===== src/rtl/draw_scheduler_pkg.sv =====
// Shared display definitions for the draw engines and the plot-port scheduler:
// coordinate/colour widths, scheduler state encoding and a round-robin index helper.
package draw_scheduler_pkg;

    localparam int COORD_W  = 9;
    localparam int COLOUR_W = 3;

    typedef enum logic [1:0] {
        S_IDLE    = 2'd0,
        S_BUSY    = 2'd1,
        S_RELEASE = 2'd2
    } sched_state_t;

    // Index reached by stepping 'offset' places up from 'last', wrapping at n.
    function automatic int rr_index(input int last, input int offset, input int n);
        return (last + offset) % n;
    endfunction

endpackage


===== src/rtl/draw_scheduler_rr_pick.sv =====
// Combinational round-robin selector: the first requester found searching upward
// from last_grant+1 (with wrap-around) wins.
module rr_pick
    import draw_scheduler_pkg::*;
#(
    parameter int NUM_REQ = 4,
    parameter int GID_W   = 2
) (
    input  logic [NUM_REQ-1:0] req,
    input  logic [GID_W-1:0]   last_grant,
    output logic [GID_W-1:0]   winner,
    output logic               valid
);

    logic [GID_W-1:0]   cand_idx [NUM_REQ];
    logic [NUM_REQ-1:0] cand_hit;

    // Candidate gi is the engine gi+1 places after the previous winner.
    genvar gi;
    generate
        for (gi = 0; gi < NUM_REQ; gi++) begin : g_cand
            assign cand_idx[gi] = GID_W'(rr_index(int'(last_grant), gi + 1, NUM_REQ));
            assign cand_hit[gi] = req[cand_idx[gi]];
        end
    endgenerate

    always_comb begin
        winner = '0;
        valid  = 1'b0;
        for (int i = NUM_REQ - 1; i >= 0; i--) begin
            if (cand_hit[i]) begin
                winner = cand_idx[i];
                valid  = 1'b1;
            end
        end
    end

endmodule


===== src/rtl/draw_scheduler.sv =====
// Arbitrates several draw engines onto one VGA plot port: round-robin grant,
// registered pixel forwarding while busy, one-cycle release and a busy watchdog.
module draw_scheduler
    import draw_scheduler_pkg::*;
#(
    parameter int  NUM_REQ = 4,
    parameter int  TIMEOUT = 1024,
    localparam int GID_W   = (NUM_REQ > 1) ? $clog2(NUM_REQ) : 1,
    localparam int WD_W    = (TIMEOUT > 1) ? $clog2(TIMEOUT) : 1
) (
    input  logic                          clk,
    input  logic                          resetn,
    input  logic [NUM_REQ-1:0]            req,
    input  logic [NUM_REQ-1:0]            eng_done,
    input  logic [NUM_REQ*COORD_W-1:0]    eng_x,
    input  logic [NUM_REQ*COORD_W-1:0]    eng_y,
    input  logic [NUM_REQ*COLOUR_W-1:0]   eng_colour,
    input  logic                          clr_err,
    output logic [NUM_REQ-1:0]            draw_en,
    output logic [COORD_W-1:0]            vga_x,
    output logic [COORD_W-1:0]            vga_y,
    output logic [COLOUR_W-1:0]           vga_colour,
    output logic                          plot,
    output logic                          busy,
    output logic [GID_W-1:0]              grant_id,
    output logic                          timeout_err
);

    sched_state_t         state_reg, state_next;
    logic [GID_W-1:0]     grant_reg, grant_next;
    logic [GID_W-1:0]     last_reg, last_next;
    logic [WD_W-1:0]      wdog_reg, wdog_next;
    logic                 err_reg, err_next;
    logic                 plot_reg, plot_next;
    logic [COORD_W-1:0]   x_reg, x_next, y_reg, y_next;
    logic [COLOUR_W-1:0]  col_reg, col_next;

    logic [GID_W-1:0]     pick_winner;
    logic                 pick_valid;
    logic                 granted_done;
    logic                 timeout_hit;

    logic [COORD_W-1:0]   x_arr   [NUM_REQ];
    logic [COORD_W-1:0]   y_arr   [NUM_REQ];
    logic [COLOUR_W-1:0]  col_arr [NUM_REQ];

    genvar gi;
    generate
        for (gi = 0; gi < NUM_REQ; gi++) begin : g_eng
            assign x_arr[gi]   = eng_x[gi*COORD_W +: COORD_W];
            assign y_arr[gi]   = eng_y[gi*COORD_W +: COORD_W];
            assign col_arr[gi] = eng_colour[gi*COLOUR_W +: COLOUR_W];
            assign draw_en[gi] = (state_reg == S_BUSY) && (grant_reg == GID_W'(gi));
        end
    endgenerate

    rr_pick #(
        .NUM_REQ (NUM_REQ),
        .GID_W   (GID_W)
    ) u_rr_pick (
        .req        (req),
        .last_grant (last_reg),
        .winner     (pick_winner),
        .valid      (pick_valid)
    );

    assign granted_done = eng_done[grant_reg];
    assign timeout_hit  = (wdog_reg == WD_W'(TIMEOUT - 1));

    always_comb begin
        state_next = state_reg;
        grant_next = grant_reg;
        last_next  = last_reg;
        wdog_next  = wdog_reg;
        err_next   = err_reg;
        plot_next  = 1'b0;
        x_next     = '0;
        y_next     = '0;
        col_next   = '0;

        if (clr_err) begin
            err_next = 1'b0;
        end

        case (state_reg)
            S_IDLE: begin
                if (pick_valid) begin
                    state_next = S_BUSY;
                    grant_next = pick_winner;
                    wdog_next  = '0;
                end
            end
            S_BUSY: begin
                if (granted_done) begin
                    state_next = S_RELEASE;
                    last_next  = grant_reg;
                end else if (timeout_hit) begin
                    // Timeout overrides a simultaneous clr_err.
                    state_next = S_RELEASE;
                    last_next  = grant_reg;
                    err_next   = 1'b1;
                end else begin
                    // Pixel outputs only load while the grant persists, so they read 0 outside BUSY.
                    wdog_next = wdog_reg + 1'b1;
                    plot_next = 1'b1;
                    x_next    = x_arr[grant_reg];
                    y_next    = y_arr[grant_reg];
                    col_next  = col_arr[grant_reg];
                end
            end
            S_RELEASE: begin
                state_next = S_IDLE;
            end
            default: begin
                state_next = S_IDLE;
            end
        endcase
    end

    always_ff @(posedge clk or negedge resetn) begin
        if (!resetn) begin
            state_reg <= S_IDLE;
            grant_reg <= '0;
            last_reg  <= GID_W'(NUM_REQ - 1);
            wdog_reg  <= '0;
            err_reg   <= 1'b0;
            plot_reg  <= 1'b0;
            x_reg     <= '0;
            y_reg     <= '0;
            col_reg   <= '0;
        end else begin
            state_reg <= state_next;
            grant_reg <= grant_next;
            last_reg  <= last_next;
            wdog_reg  <= wdog_next;
            err_reg   <= err_next;
            plot_reg  <= plot_next;
            x_reg     <= x_next;
            y_reg     <= y_next;
            col_reg   <= col_next;
        end
    end

    assign busy        = (state_reg != S_IDLE);
    assign grant_id    = grant_reg;
    assign timeout_err = err_reg;
    assign plot        = plot_reg;
    assign vga_x       = x_reg;
    assign vga_y       = y_reg;
    assign vga_colour  = col_reg;

endmodule

===== config.mk =====
export PLATFORM = ihp-sg13g2
export DESIGN_NAME = draw_scheduler
export DESIGN_NICKNAME = d
export VERILOG_FILES = /design/src/rtl/draw_scheduler_pkg.sv /design/src/rtl/draw_scheduler_rr_pick.sv /design/src/rtl/draw_scheduler.sv
export SDC_FILE = /design/constraint.sdc
export NUM_CORES = 1
export LEC_CHECK = 0
export BUFFER_PORTS_ARGS = -buffer_cell sg13g2_buf_2
export CAP_MARGIN = 20
export CELL_PAD_IN_SITES_DETAIL_PLACEMENT = 1
export CELL_PAD_IN_SITES_GLOBAL_PLACEMENT = 2
export CORE_ASPECT_RATIO = 1.5
export CORE_MARGIN = 18
export CORE_UTILIZATION = 31
export CTS_BUF_LIST = sg13g2_buf_4
export DETAILED_ROUTE_END_ITERATION = 8
export PLACE_DENSITY_LB_ADDON = 0.1
export SLEW_MARGIN = 20
export SYNTH_ARGS = -nofsm -noshare
export SYNTH_HDL_FRONTEND = slang
export SYNTH_SLANG_ARGS = --single-unit

===== constraint.sdc =====
create_clock -name clk -period 1.4 [get_ports clk]
set_input_delay 0 -clock clk [delete_from_list [all_inputs] [get_ports clk]]
set_output_delay 0 -clock clk [all_outputs]
set_load 0.05 [all_outputs]

After elaboration in Yosys (flattened, before gate mapping)
Cells that the tools add are included.

Register bits after elaboration: 39. Latch bits: 0. RAM bits: 0. ROM bits: 0. Input bits: 95. Output and inout port bits: 30. Logic and storage cells: 96. Memories: 0.

Add/sub/neg operators: 5. $mul: 0. Div/mod/pow operators: 0. Order comparisons: 6. Equal/unequal tests: 9. Shift-type cells: 0. Muxes and demuxes: 53. Bitwise logic cells: 1. Reductions and logical operators: 13.

Operator list (number): $mux 9 (10); $bmux 9 s2 (2); $mux 10 (3); $pmux 10 s2 (1); $mux 2 (9); $mux 1 (16); $lt 2x3->1 const B (5); $mux 3 (5); $add 10x1->10 const B (1); $bmux 1 s2 (5); $eq 10x10->1 const B (1); $bmux 3 s2 (1); $ne 2x2->1 const B (3); $reduce_and 2->1 (3); $reduce_bool 2->1 (3); $add 2x1->2 const B (2); $add 2x2->2 const B (2); $eq 2x1->1 const B (2); $eq 2x2->1 const B (2); $logic_and 1x1->1 (4); $logic_not 2->1 (2); $pmux 2 s2 (1); $reduce_and 4->1 (1); $ge 3x3->1 const B (1); other kinds (2) (2).

Logic depth before layout (Yosys ltp)
Gate-level depths: netlist (run 1).

Depth after elaboration: 9. Depth in mapped cells: 9. Mapped depth without buffers: 6.

Modules after synthesis
From an unflattened synthesis (run 1), not the netlist that was laid out.

Cells, all modules: 185. Area total of the unflattened synthesis: 3938.8 µm².

By module, submodules not included: draw_scheduler (instances 1, cells an instance 170, area an instance 3797.4 µm², sequential area each 1910.6 µm²); rr_pick (instances 1, cells an instance 15, area an instance 141.5 µm², sequential area each 0.0 µm²).

Worst setup path after synthesis (run 1)
No wires, ideal clock.

Kind: register to register. Start point: register grant_reg[1], in the netlist grant_id[1]. End point: register wdog_reg[2]. Library setup time: 0.128 ns. Arrival time: 1.278 ns. Required time: 1.272 ns. Slack: -0.006 ns. Cell stages (with the launch flop): 10. Path buffers: 3. Period minus slack after synthesis: 1.406 ns. Cell sequence: dfrbpq_1 -> buf_16 -> mux2_1 -> mux2_1 -> or3_1 -> buf_4 -> inv_8 -> buf_16 -> nand4_1 -> o21ai_1.

Cells in the longest elaborated chain, start to end: 4.

Ends and longest elaborated chain: from (decl) (RTL line draw_scheduler.sv:30) `logic [GID_W-1:0] grant_reg, grant_next;`; from (signal assigned) (RTL line draw_scheduler.sv:133) `grant_reg <= grant_next;`; $bmux 1 s2 (RTL line draw_scheduler.sv:67) `assign granted_done = eng_done[grant_reg];`; $mux 1 (implied by the code) (RTL line draw_scheduler.sv:67); $ne 2x2->1 (no line); $reduce_and 4->1 (no line); to (signal assigned) (RTL line draw_scheduler.sv:135) `wdog_reg <= wdog_next;`; to (decl) (RTL line draw_scheduler.sv:32) `logic [WD_W-1:0] wdog_reg, wdog_next;`.

No other way between the ends. The select of a mux whose other input is x is not followed. A chain may end at the register's enable or synchronous reset.

Final worst setup path (run 1)
Start point: register grant_reg[1], in the netlist grant_id[1]. End point: register wdog_reg[4].

The elaborated chain is that of the path after synthesis.

==> reports/metrics.yaml, run 1 <==
synth-seq-cells: 39
drive_gt1_share_pct: 41.06
grt_max_degree: 9
worst_pin_slew_ps: 362.8
outcome: "finished clean"
grt_busiest_layer: "Metal2"
cp-end-kind: "register"
yosysSeqAreaShare_pct: 47.67
worstPathRequired_ps: 1500
final_common_cell: "buf_2"
grt_first_pass_wirelength_um: 15650
metal3_usage_pct: 10.85
die_area_um2: 22580
start_util_pct: 31.96
cts_buffers: 9
vias: 1859
clock_path_buffers: 2
area_delta_synth_final_pct: 33.14
grtUsagemetal4_pct: 0
clkLatencyLatePin_ps: 230
final_core_util_pct: 42.55
crit_fanout: 8
first_pass_iters: 4
antenna_found_initial: 0
fin_crit_ps: 1289
ir_drop_v: 0.006763
track_usage_pct: 6.546
fillers: 896
grt-ovfl-total: 0
drtAntennaViolNets: 0
power.leakage_uw: 0.4508
syn_area_um2: 4008
cap_violations: 0
gp_congestion: 0.6176
fp-row-count: 36
cts.sinks: 39
slew_headroom_pct: 85.53
yosysUniqueCellTypes: 27
avgSynthCellArea_um2: 21.55
slew_viol_final: 0
slowest_stage: "or3_2"
port_buffers: 124
dp_hpwl_um: 8907
diodes: 0
boundaryPins: 125
rsz0062_at_grt: "no"
largest_register_ffs: 10
use_metal2_pct: 15.74
cts.clk_slew.worst_paths_ps: 40
initialDrtViolationCount: 58
setup_viol: 0
cp_cell_sequence: "mux2_1 -> mux2_1 -> or3_2 -> inv_8 -> buf_2 -> nand4_1 -> o21ai_1"
seq_area_um2: 1912
drv_fanout: 0
hold_viol_final: 0
post-route-period-util_pct: 92.05
netlist_instances: 186
vias_per_cell: 5.452
critPathLaunchType: "register"
worstSetupPathType: "reg -> reg"
cp.arrival_ps: 1390
hold_path_class: "in -> reg"
critical-path-max-stage-delay_ps: 250
yosys_warnings: 1
num_tap_cells: 0
chipWidth_um: 128.8
max_freq_mhz: 776.0
multiInputGateArea_um2: 1823
clockRootBuffer: "buf_4"
wirelength_um: 10390
tritoncts: "done"
path_buf_inv: 2
power_density_nw_per_um2: 942.5
most-common-layout-cells: "buf_2, dfrbpq_1, and2_1, buf_1, mux4_1"
die_height_um: 175.3
finalNetCount: 431
wl_per_cell_um: 30.48
path_common_cell: "mux2_1"
fin_tns_setup_ps: 0
crit_family: "simple AND/OR/NAND/NOR gates"
core_area_um2: 12540
grt_pass1_vias: 2166
cts_htree_levels: 3
fin_skew_ps: 9.519
drc: 0
syn_nets: 281
[worst reg2reg max path: cells and delay by family, from the launching register on]
| kind | cells | stage delay [ps] |
|---|---|---|
| AOI/OAI and AO/OA | 1 | 60 |
| buffers and inverters | 2 | 160 |
| DFF | 1 | 230 |
| muxes | 2 | 330 |
| and+or+nand+nor | 2 | 380 |
[path summary, 6_finish.rpt]
| path | start | to | slack (ps) | depth (start not counted) |
|---|---|---|---|---|
| worst min register to register | wdog_reg[7] | wdog_reg[7] | 320 | 2 |
| worst max-delay path | grant_id[1] | wdog_reg[4] | 110 | 7 |
| max in group asynchronous | resetn | vga_y[0] | 590 | 4 |
| min in group asynchronous | resetn | wdog_reg[9] | 320 | 2 |
| worst max register to register | grant_id[1] | wdog_reg[4] | 110 | 7 |
| worst min-delay path | req[0] | grant_id[0] | 70 | 3 |
[cell families (layout without fill, tap and decap cells)]
| kind of cell | Yosys count | count (layout) | synth area share (%) |
|---|---|---|---|
| AND/OR/NAND/NOR | 67 | 67 | 15.57 |
| flip-flops | 39 | 39 | 47.67 |
| multiplexers | 28 | 28 | 23.13 |
| AO/OA/AOI/OAI | 27 | 27 | 6.738 |
| buffers and inverters | 25 | 180 | 6.881 |
[synth_stat cells]
master	number	area share, %
a21o_1	3	0.95
a21oi_1	4	0.91
a22oi_1	8	2.2
and2_1	22	5.0
and3_1	3	0.95
buf_1	7	1.3
buf_16	2	2.3
buf_2	2	0.45
buf_4	1	0.36
buf_8	1	0.59
dfrbpq_1	39	48
inv_1	11	1.5
inv_8	1	0.45
mux2_1	7	3.2
mux4_1	21	20
nand2_1	9	1.6
nand2b_1	2	0.45
nand3_1	4	0.91
nand3b_1	3	0.95
nand4_1	3	0.81
nor2_1	3	0.54
nor2b_1	4	0.91
nor3_1	6	1.4
nor4_1	2	0.54
o21ai_1	12	2.7
or2_1	4	0.91
or3_1	2	0.63
[layer usage]
layer	vias to the layer above	wire [um]
Metal1	1036	-
Metal2	813	5733
Metal3	10	4620
Metal4	0	37
Metal5	-	0
[cell type report]
cell class              instances  share of cell area [%]
flip-flops and latches         39                   35.84
multi-input cells             122                   34.17
repair buffers                152                   25.37
clock buffers                   9                   2.448
inverters                      12                   1.462
clock inverters                 7                  0.7140
[power breakdown]
part / switching (uW) / internal (uW)
combinational: 1300 / 1130
clock: 261 / 251
sequential: 105 / 1980
[per-stage QoR]
| stage | instances | total power (uW) | hold WS (ps) | worst slack [ps] | area [um^2] |
|---|---|---|---|---|---|
| after detailed placement | 323 | 4561 | 190.3 | 57.04 | 5131 |
| after CTS | 341 | 5091 | 59.12 | 25.27 | 5333 |
| final | 341 | 5029 | 69.16 | 111.3 | 5336 |
| after global routing | 341 | 5299 | 50.85 | 10.63 | 5336 |
| after floorplan | 186 | 4048 | 97.01 | 114.3 | 4010 |
| after global placement | 323 | 4553 | 186.3 | 104.1 | 5131 |
[what timing repair did]
| item | 4_1_cts | 5_1_grt |
|---|---|---|
| setup buffers | 0 | 0 |
| hold endpoints to repair | 3 | 0 |
| gates resized for setup | 0 | 2 |
| hold buffers | 2 | 0 |
| setup endpoints to repair | 0 | 27 |
Note: power is estimated with default switching activity, not from simulation.
==> run 2, diff against run 1 <==
--- a/config.mk
+++ b/config.mk
@@ -5,16 +5,18 @@
 export SDC_FILE = /design/constraint.sdc
 export NUM_CORES = 1
 export LEC_CHECK = 0
+export ABC_AREA = 1
 export BUFFER_PORTS_ARGS = -buffer_cell sg13g2_buf_2
 export CAP_MARGIN = 20
 export CELL_PAD_IN_SITES_DETAIL_PLACEMENT = 1
 export CELL_PAD_IN_SITES_GLOBAL_PLACEMENT = 2
 export CORE_ASPECT_RATIO = 1.5
 export CORE_MARGIN = 18
-export CORE_UTILIZATION = 31
+export CORE_UTILIZATION = 28
 export CTS_BUF_LIST = sg13g2_buf_4
 export DETAILED_ROUTE_END_ITERATION = 8
 export PLACE_DENSITY_LB_ADDON = 0.1
+export REMOVE_ABC_BUFFERS = 1
 export SLEW_MARGIN = 20
 export SYNTH_ARGS = -nofsm -noshare
 export SYNTH_HDL_FRONTEND = slang
==> run 2 against run 1 <==
Effect of this change:
- clock-buffer cell count did not move
- core utilization up 8.1 points
- worst setup slack got worse by 59 ps
- via count rose by 49%
- global-route usage rose by 1.8 points
==> reports/metrics.yaml, run 2 <==
outcome: "finished clean"
slew_viol_final: 0
fin_skew_ps: 5.336
crit_fanout: 6
diodes: 0
vias_per_cell: 5.545
rrSetupSlack_ps: 50
max_freq_mhz: 742.2
largest_register_ffs: 10
die_height_um: 179.5
yosys-top-cells-count: "a22oi_1, nand2_1, dfrbpq_1"
wirelength_um: 14460
antenna_found_initial: 0
synth-seq-cells: 39
cts_htree_levels: 3
cts.clk_slew.worst_paths_ps: 40
boundaryPins: 125
seq_area_um2: 1920
core_area_um2: 13290
rsz0062_at_grt: "yes"
fin_crit_ps: 1347
tritoncts: "done"
critPathLaunchType: "register"
final_common_cell: "buf_2"
drv_fanout: 0
grt-ovfl-total: 0
grt_pass1_vias: 2958
setup_viol: 0
gp_congestion: 0.5960
synth_ff_type: "dfrbpq_1"
hold_end: "vga_colour[2]"
power_density_nw_per_um2: 808.4
hold_path_class: "in -> reg"
hold_depth: 3
drtAntennaViolNets: 0
cp.arrival_ps: 1460
slew_headroom_pct: 89.65
grt_max_degree: 9
netlist_instances: 262
dp_hpwl_um: 9670
fillers: 946
drive_gt1_share_pct: 35.47
hold_viol_final: 0
clockRootBuffer: "buf_4"
yosys_warnings: 1
start_util_pct: 28.92
first_pass_iters: 4
syn_area_um2: 3845
port_buffers: 124
die_area_um2: 23640
multiInputGateArea_um2: 1686
hp-start: "eng_colour[11]"
yosysSeqAreaShare_pct: 49.71
clkLatencyLatePin_ps: 230
chipWidth_um: 131.7
wl_metal4_um: 343
synth.most_common_cell: "a22oi_1"
reg2reg_depth: 10
cts_buffers: 9
final_core_util_pct: 50.67
cts.sinks: 39
power.leakage_uw: 0.4136
num_tap_cells: 0
fp-row-count: 37
drc: 0
stdcell_count: 499
finalNetCount: 595
place_inst: 402
area_delta_synth_final_pct: 75.18
wl_per_cell_um: 28.98
reg2reg_from: "wdog_reg[1]"
avgSynthCellArea_um2: 14.67
cap_violations: 0
ir_drop_v: 0.01231
track_usage_pct: 8.319
most-common-layout-cells: "buf_2, dlygate4sd3_1, a22oi_1, dfrbpq_1, buf_1"
timing.rr.end: "wdog_reg[4]"
wl_metal2_um: 7944
worst_pin_slew_ps: 259.5
cp-end-kind: "register"
worstSetupPathType: "reg -> reg"
grt_first_pass_wirelength_um: 21120
vias: 2767
initialDrtViolationCount: 117
synth_area_leaders: "dfrbpq_1, a22oi_1, nand2_1"
post-synth-top-area-fraction_pct: 49.71
metal3_length_um: 6174
clock_path_buffers: 2
yosysUniqueCellTypes: 21
worstPathRequired_ps: 1510
synth_top_area_cell: "dfrbpq_1"
post-route-period-util_pct: 96.24
[run 2: cell count changes in the layout (fill, tap and decap cells not counted), sizes merged, moves of 7 or more]
cell and change:
a22oi +35, and2 -21, nand2 +36, a21oi +19, nand3 +13, dlygate4sd3 +71
mux4 -21, inv +9, buf +20, mux2 -7, nor2 +17
[run 2: critical path, cell delays in order (launching register included)]
cell,delay [ps]
dfrbpq_2,200
nand2_2,70
nor3_2,120
nand3_1,140
nor3_2,120
nand3_1,140
nand2_2,110
buf_8,100
buf_2,80
nand3_1,90
nand2_2,50
[run 2: repair_timing]
action / CTS / global route
gates resized for setup: 0 / 31
endpoints found under the hold margin: 22 / 1
endpoints found under the setup margin: 0 / 31
setup buffers: 0 / 14
hold buffers: 72 / 1
[run 2: kinds of logic (layout without fill, tap and decap cells)]
family / after synthesis / count (layout) / share of synthesized area (%)
buf+inv: 43 / 280 / 7.979
xor+xnor: 1 / 1 / 0.3777
simple gates: 104 / 104 / 22.24
flops: 39 / 39 / 49.71
compound gates: 75 / 75 / 19.69
[run 2: how the worst max path moves through the flow]
stage                           start  slack, ps  cells after the start          end
after global placement    last_reg[0]         80                     11  wdog_reg[3]
after CTS                 grant_id[1]         50                      9     vga_y[7]
after floorplan           grant_id[1]        -50                      9  wdog_reg[9]
final                     wdog_reg[1]         50                     10  wdog_reg[4]
after global routing      wdog_reg[1]        -50                     10  wdog_reg[4]
after detailed placement  grant_id[1]         70                      9     vga_y[7]
[run 2: layer usage]
layer   vias up  part of all wire, %  global-route usage [%]
Metal4        0                  2.4                  0.1440
Metal5        -                    0                       0
Metal1     1408                    -                       -
Metal2     1301                   55                   21.97
Metal3       58                   43                   12.53
[run 2: layout make-up]
type / instances / share of cell area [%]
timing repair buffer: 243 / 42.19
inverter: 27 / 2.263
sequential: 39 / 28.50
clock inverter: 1 / 0.08082
clock buffer: 9 / 1.940
multi-input combinational: 180 / 25.03
[run 2: report_power, final]
group	switching [uW]	internal (uW)	total, uW
logic	1720	1130	2850
clock network	253	238	491
registers	99.3	2000	2100
[run 2: metrics by stage]
step	total power (uW)	hold slack, ps	setup TNS, ps	area (um^2)	setup WS, ps
2_1_floorplan	3463	97.01	-464.8	3685	-50.62
3_3_place_gp	4506	197.3	0	5155	83.08
4_1_cts	5178	0.1206	0	6467	52.14
5_1_grt	5775	0.8884	-261.1	6735	-46.12
3_5_place_dp	4511	198.9	0	5155	72.20
6_report	5445	9.210	0	6735	52.58
==> run 3, diff against run 2 <==
--- a/config.mk
+++ b/config.mk
@@ -8,11 +8,11 @@
 export ABC_AREA = 1
 export BUFFER_PORTS_ARGS = -buffer_cell sg13g2_buf_2
 export CAP_MARGIN = 20
-export CELL_PAD_IN_SITES_DETAIL_PLACEMENT = 1
-export CELL_PAD_IN_SITES_GLOBAL_PLACEMENT = 2
+export CELL_PAD_IN_SITES_DETAIL_PLACEMENT = 0
+export CELL_PAD_IN_SITES_GLOBAL_PLACEMENT = 1
 export CORE_ASPECT_RATIO = 1.5
 export CORE_MARGIN = 18
-export CORE_UTILIZATION = 28
+export CORE_UTILIZATION = 35
 export CTS_BUF_LIST = sg13g2_buf_4
 export DETAILED_ROUTE_END_ITERATION = 8
 export PLACE_DENSITY_LB_ADDON = 0.1
==> run 3 against run 2 <==
Effect of this change:
- die area is 15% lower
- first-iteration DRC count rose by 85%
- worst hold slack worse by 3.3 ps
- sequential power about the same
- critical path depth decreased by 1
- routed wire length shrank 14%
- via count decreased by 3.2%
- highest routed layer unchanged
==> reports/metrics.yaml, run 3 (synthesized netlist as in run 2, its figures left out) <==
slowest_stage: "dfrbpq_1"
wirelength_um: 12400
fin_crit_ps: 1280
sw_frac_of_total_pct: 38.22
wl_per_cell_um: 25.89
start_util_pct: 36.28
core_area_um2: 10600
stdcell_count: 479
hold_viol_final: 0
fin_tns_setup_ps: 0
num_tap_cells: 0
hold_path_class: "in -> reg"
cts.clk_slew.worst_paths_ps: 40
cts_buffers: 9
critical-path-max-stage-delay_ps: 220
grt_first_pass_wirelength_um: 17810
setup_viol: 0
die_area_um2: 19980
drive_gt1_share_pct: 30.27
clock_path_buffers: 2
area_delta_synth_final_pct: 64.42
cts_htree_levels: 3
grt_max_degree: 9
vias_per_cell: 5.591
reg2reg_depth: 9
power_density_nw_per_um2: 789.1
worstPathRequired_ps: 1490
grt_pass1_vias: 2665
drc: 0
intPower_uw: 3081
worstSetupPathType: "reg -> reg"
chipWidth_um: 121.6
metal3_length_um: 5371
first_pass_iters: 4
worst_slack_ps: 120.0
detailedPlace.worstSlack_ps: 45.09
finalNetCount: 575
cts.sinks: 39
crit_fanout: 8
wl_metal4_um: 678
clockRootBuffer: "buf_4"
max_freq_mhz: 781.3
timing.rr.end: "vga_y[6]"
track_usage_pct: 8.251
tritoncts: "done"
outcome: "finished clean"
dp_hpwl_um: 8623
fp-row-count: 33
reg2reg_from: "grant_id[1]"
cp.arrival_ps: 1370
cap_violations: 0
final_common_cell: "buf_2"
fin_skew_ps: 3.526
vias: 2678
hp-start: "eng_x[0]"
pwr-share-seq_pct: 41.7
rrSetupSlack_ps: 120
diodes: 0
pwr-share-comb_pct: 48.7
initialDrtViolationCount: 217
most-common-layout-cells: "buf_2, dlygate4sd3_1, a22oi_1, nand2_1, dfrbpq_1"
boundaryPins: 125
grt-ovfl-total: 0
post-route-period-util_pct: 91.43
hold_end: "vga_x[0]"
wl_metal2_um: 6349
die_height_um: 164.4
worst_pin_slew_ps: 234.0
largest_register_ffs: 10
port_buffers: 124
power_switching_uw: 1906
power.leakage_uw: 0.3211
ir_drop_v: 0.009878
antenna_found_initial: 0
drtAntennaViolNets: 0
cp_cell_sequence: "inv_1 -> nand2_1 -> nor2b_1 -> nor4_1 -> and2_1 -> nand2_2 -> buf_4 -> buf_8 -> a21oi_1"
cp-end-kind: "register"
gp_congestion: 0.6261
critPathLaunchType: "register"
drv_fanout: 0
hold_depth: 3
place_inst: 401
clkLatencyLatePin_ps: 220
slew_headroom_pct: 90.67
power.share.clock_pct: 9.6
slew_viol_final: 0
-- run 3: cell count changes in the layout (fill, tap and decap cells not counted), sizes merged --
cell         previous run  this run
buf                   179       166
dlygate4sd3            73        66
-- run 3: cell type report --
class                           instances  area [um^2]
Fill cell                             555         4277
Timing Repair Buffer                  223         2500
Sequential cell                        39         1911
Multi-Input combinational cell        180         1628
Inverter                               27        147.0
Clock buffer                            9        130.6
Clock inverter                          1        5.443
-- run 3: critical path: cells and delay by family (launching register included) --
| family | cells | cell delay (ps) |
|---|---|---|
| and+or+nand+nor | 5 | 560 |
| buffers and inverters | 3 | 310 |
| DFF | 1 | 220 |
| AOI/OAI and AO/OA | 1 | 60 |
-- run 3: power groups by stage --
stage	sequential (uW)	combinational, uW	clock (uW)
floorplan	2530	934	0
global placement	2090	2280	0
detailed placement	2100	2260	0
CTS	2080	2370	492
global route	2100	2650	546
finish	2080	2430	479
-- run 3: how the worst max path moves through the flow --
stage | start | to | cells after the start
detailed placement | grant_id[1] | vga_x[3] | 9
floorplan | grant_id[1] | wdog_reg[9] | 9
global route | grant_id[1] | wdog_reg[6] | 10
CTS | grant_id[1] | vga_y[6] | 9
global placement | grant_id[1] | vga_x[8] | 9
finish | grant_id[1] | vga_y[6] | 9
-- run 3: layer usage --
metal / track usage (%) / vias up / share of wire, %
Metal5: 0 / - / 0
Metal4: 0.09317 / 0 / 5.5
Metal3: 13.03 / 115 / 43
Metal2: 20.64 / 1192 / 51
Metal1: - / 1371 / -
-- run 3: per-stage QoR --
stage / utilization [%] / hold slack, ps / cell area [um^2] / total power [uW]
final: 59.65 / 5.934 / 6321 / 4988
after detailed placement: 48.01 / 197.5 / 5088 / 4359
after global routing: 59.65 / -5.132 / 6321 / 5297
after global placement: 48.01 / 197.2 / 5088 / 4377
after floorplan: - / 97.01 / 3685 / 3463
after CTS: 56.99 / 1.185 / 6040 / 4949
-- run 3: what timing repair did --
action	CTS	global route
gates resized for setup	0	1
setup endpoints to repair	0	24
hold buffers	50	16
hold endpoints to repair	21	14
setup buffers	0	2
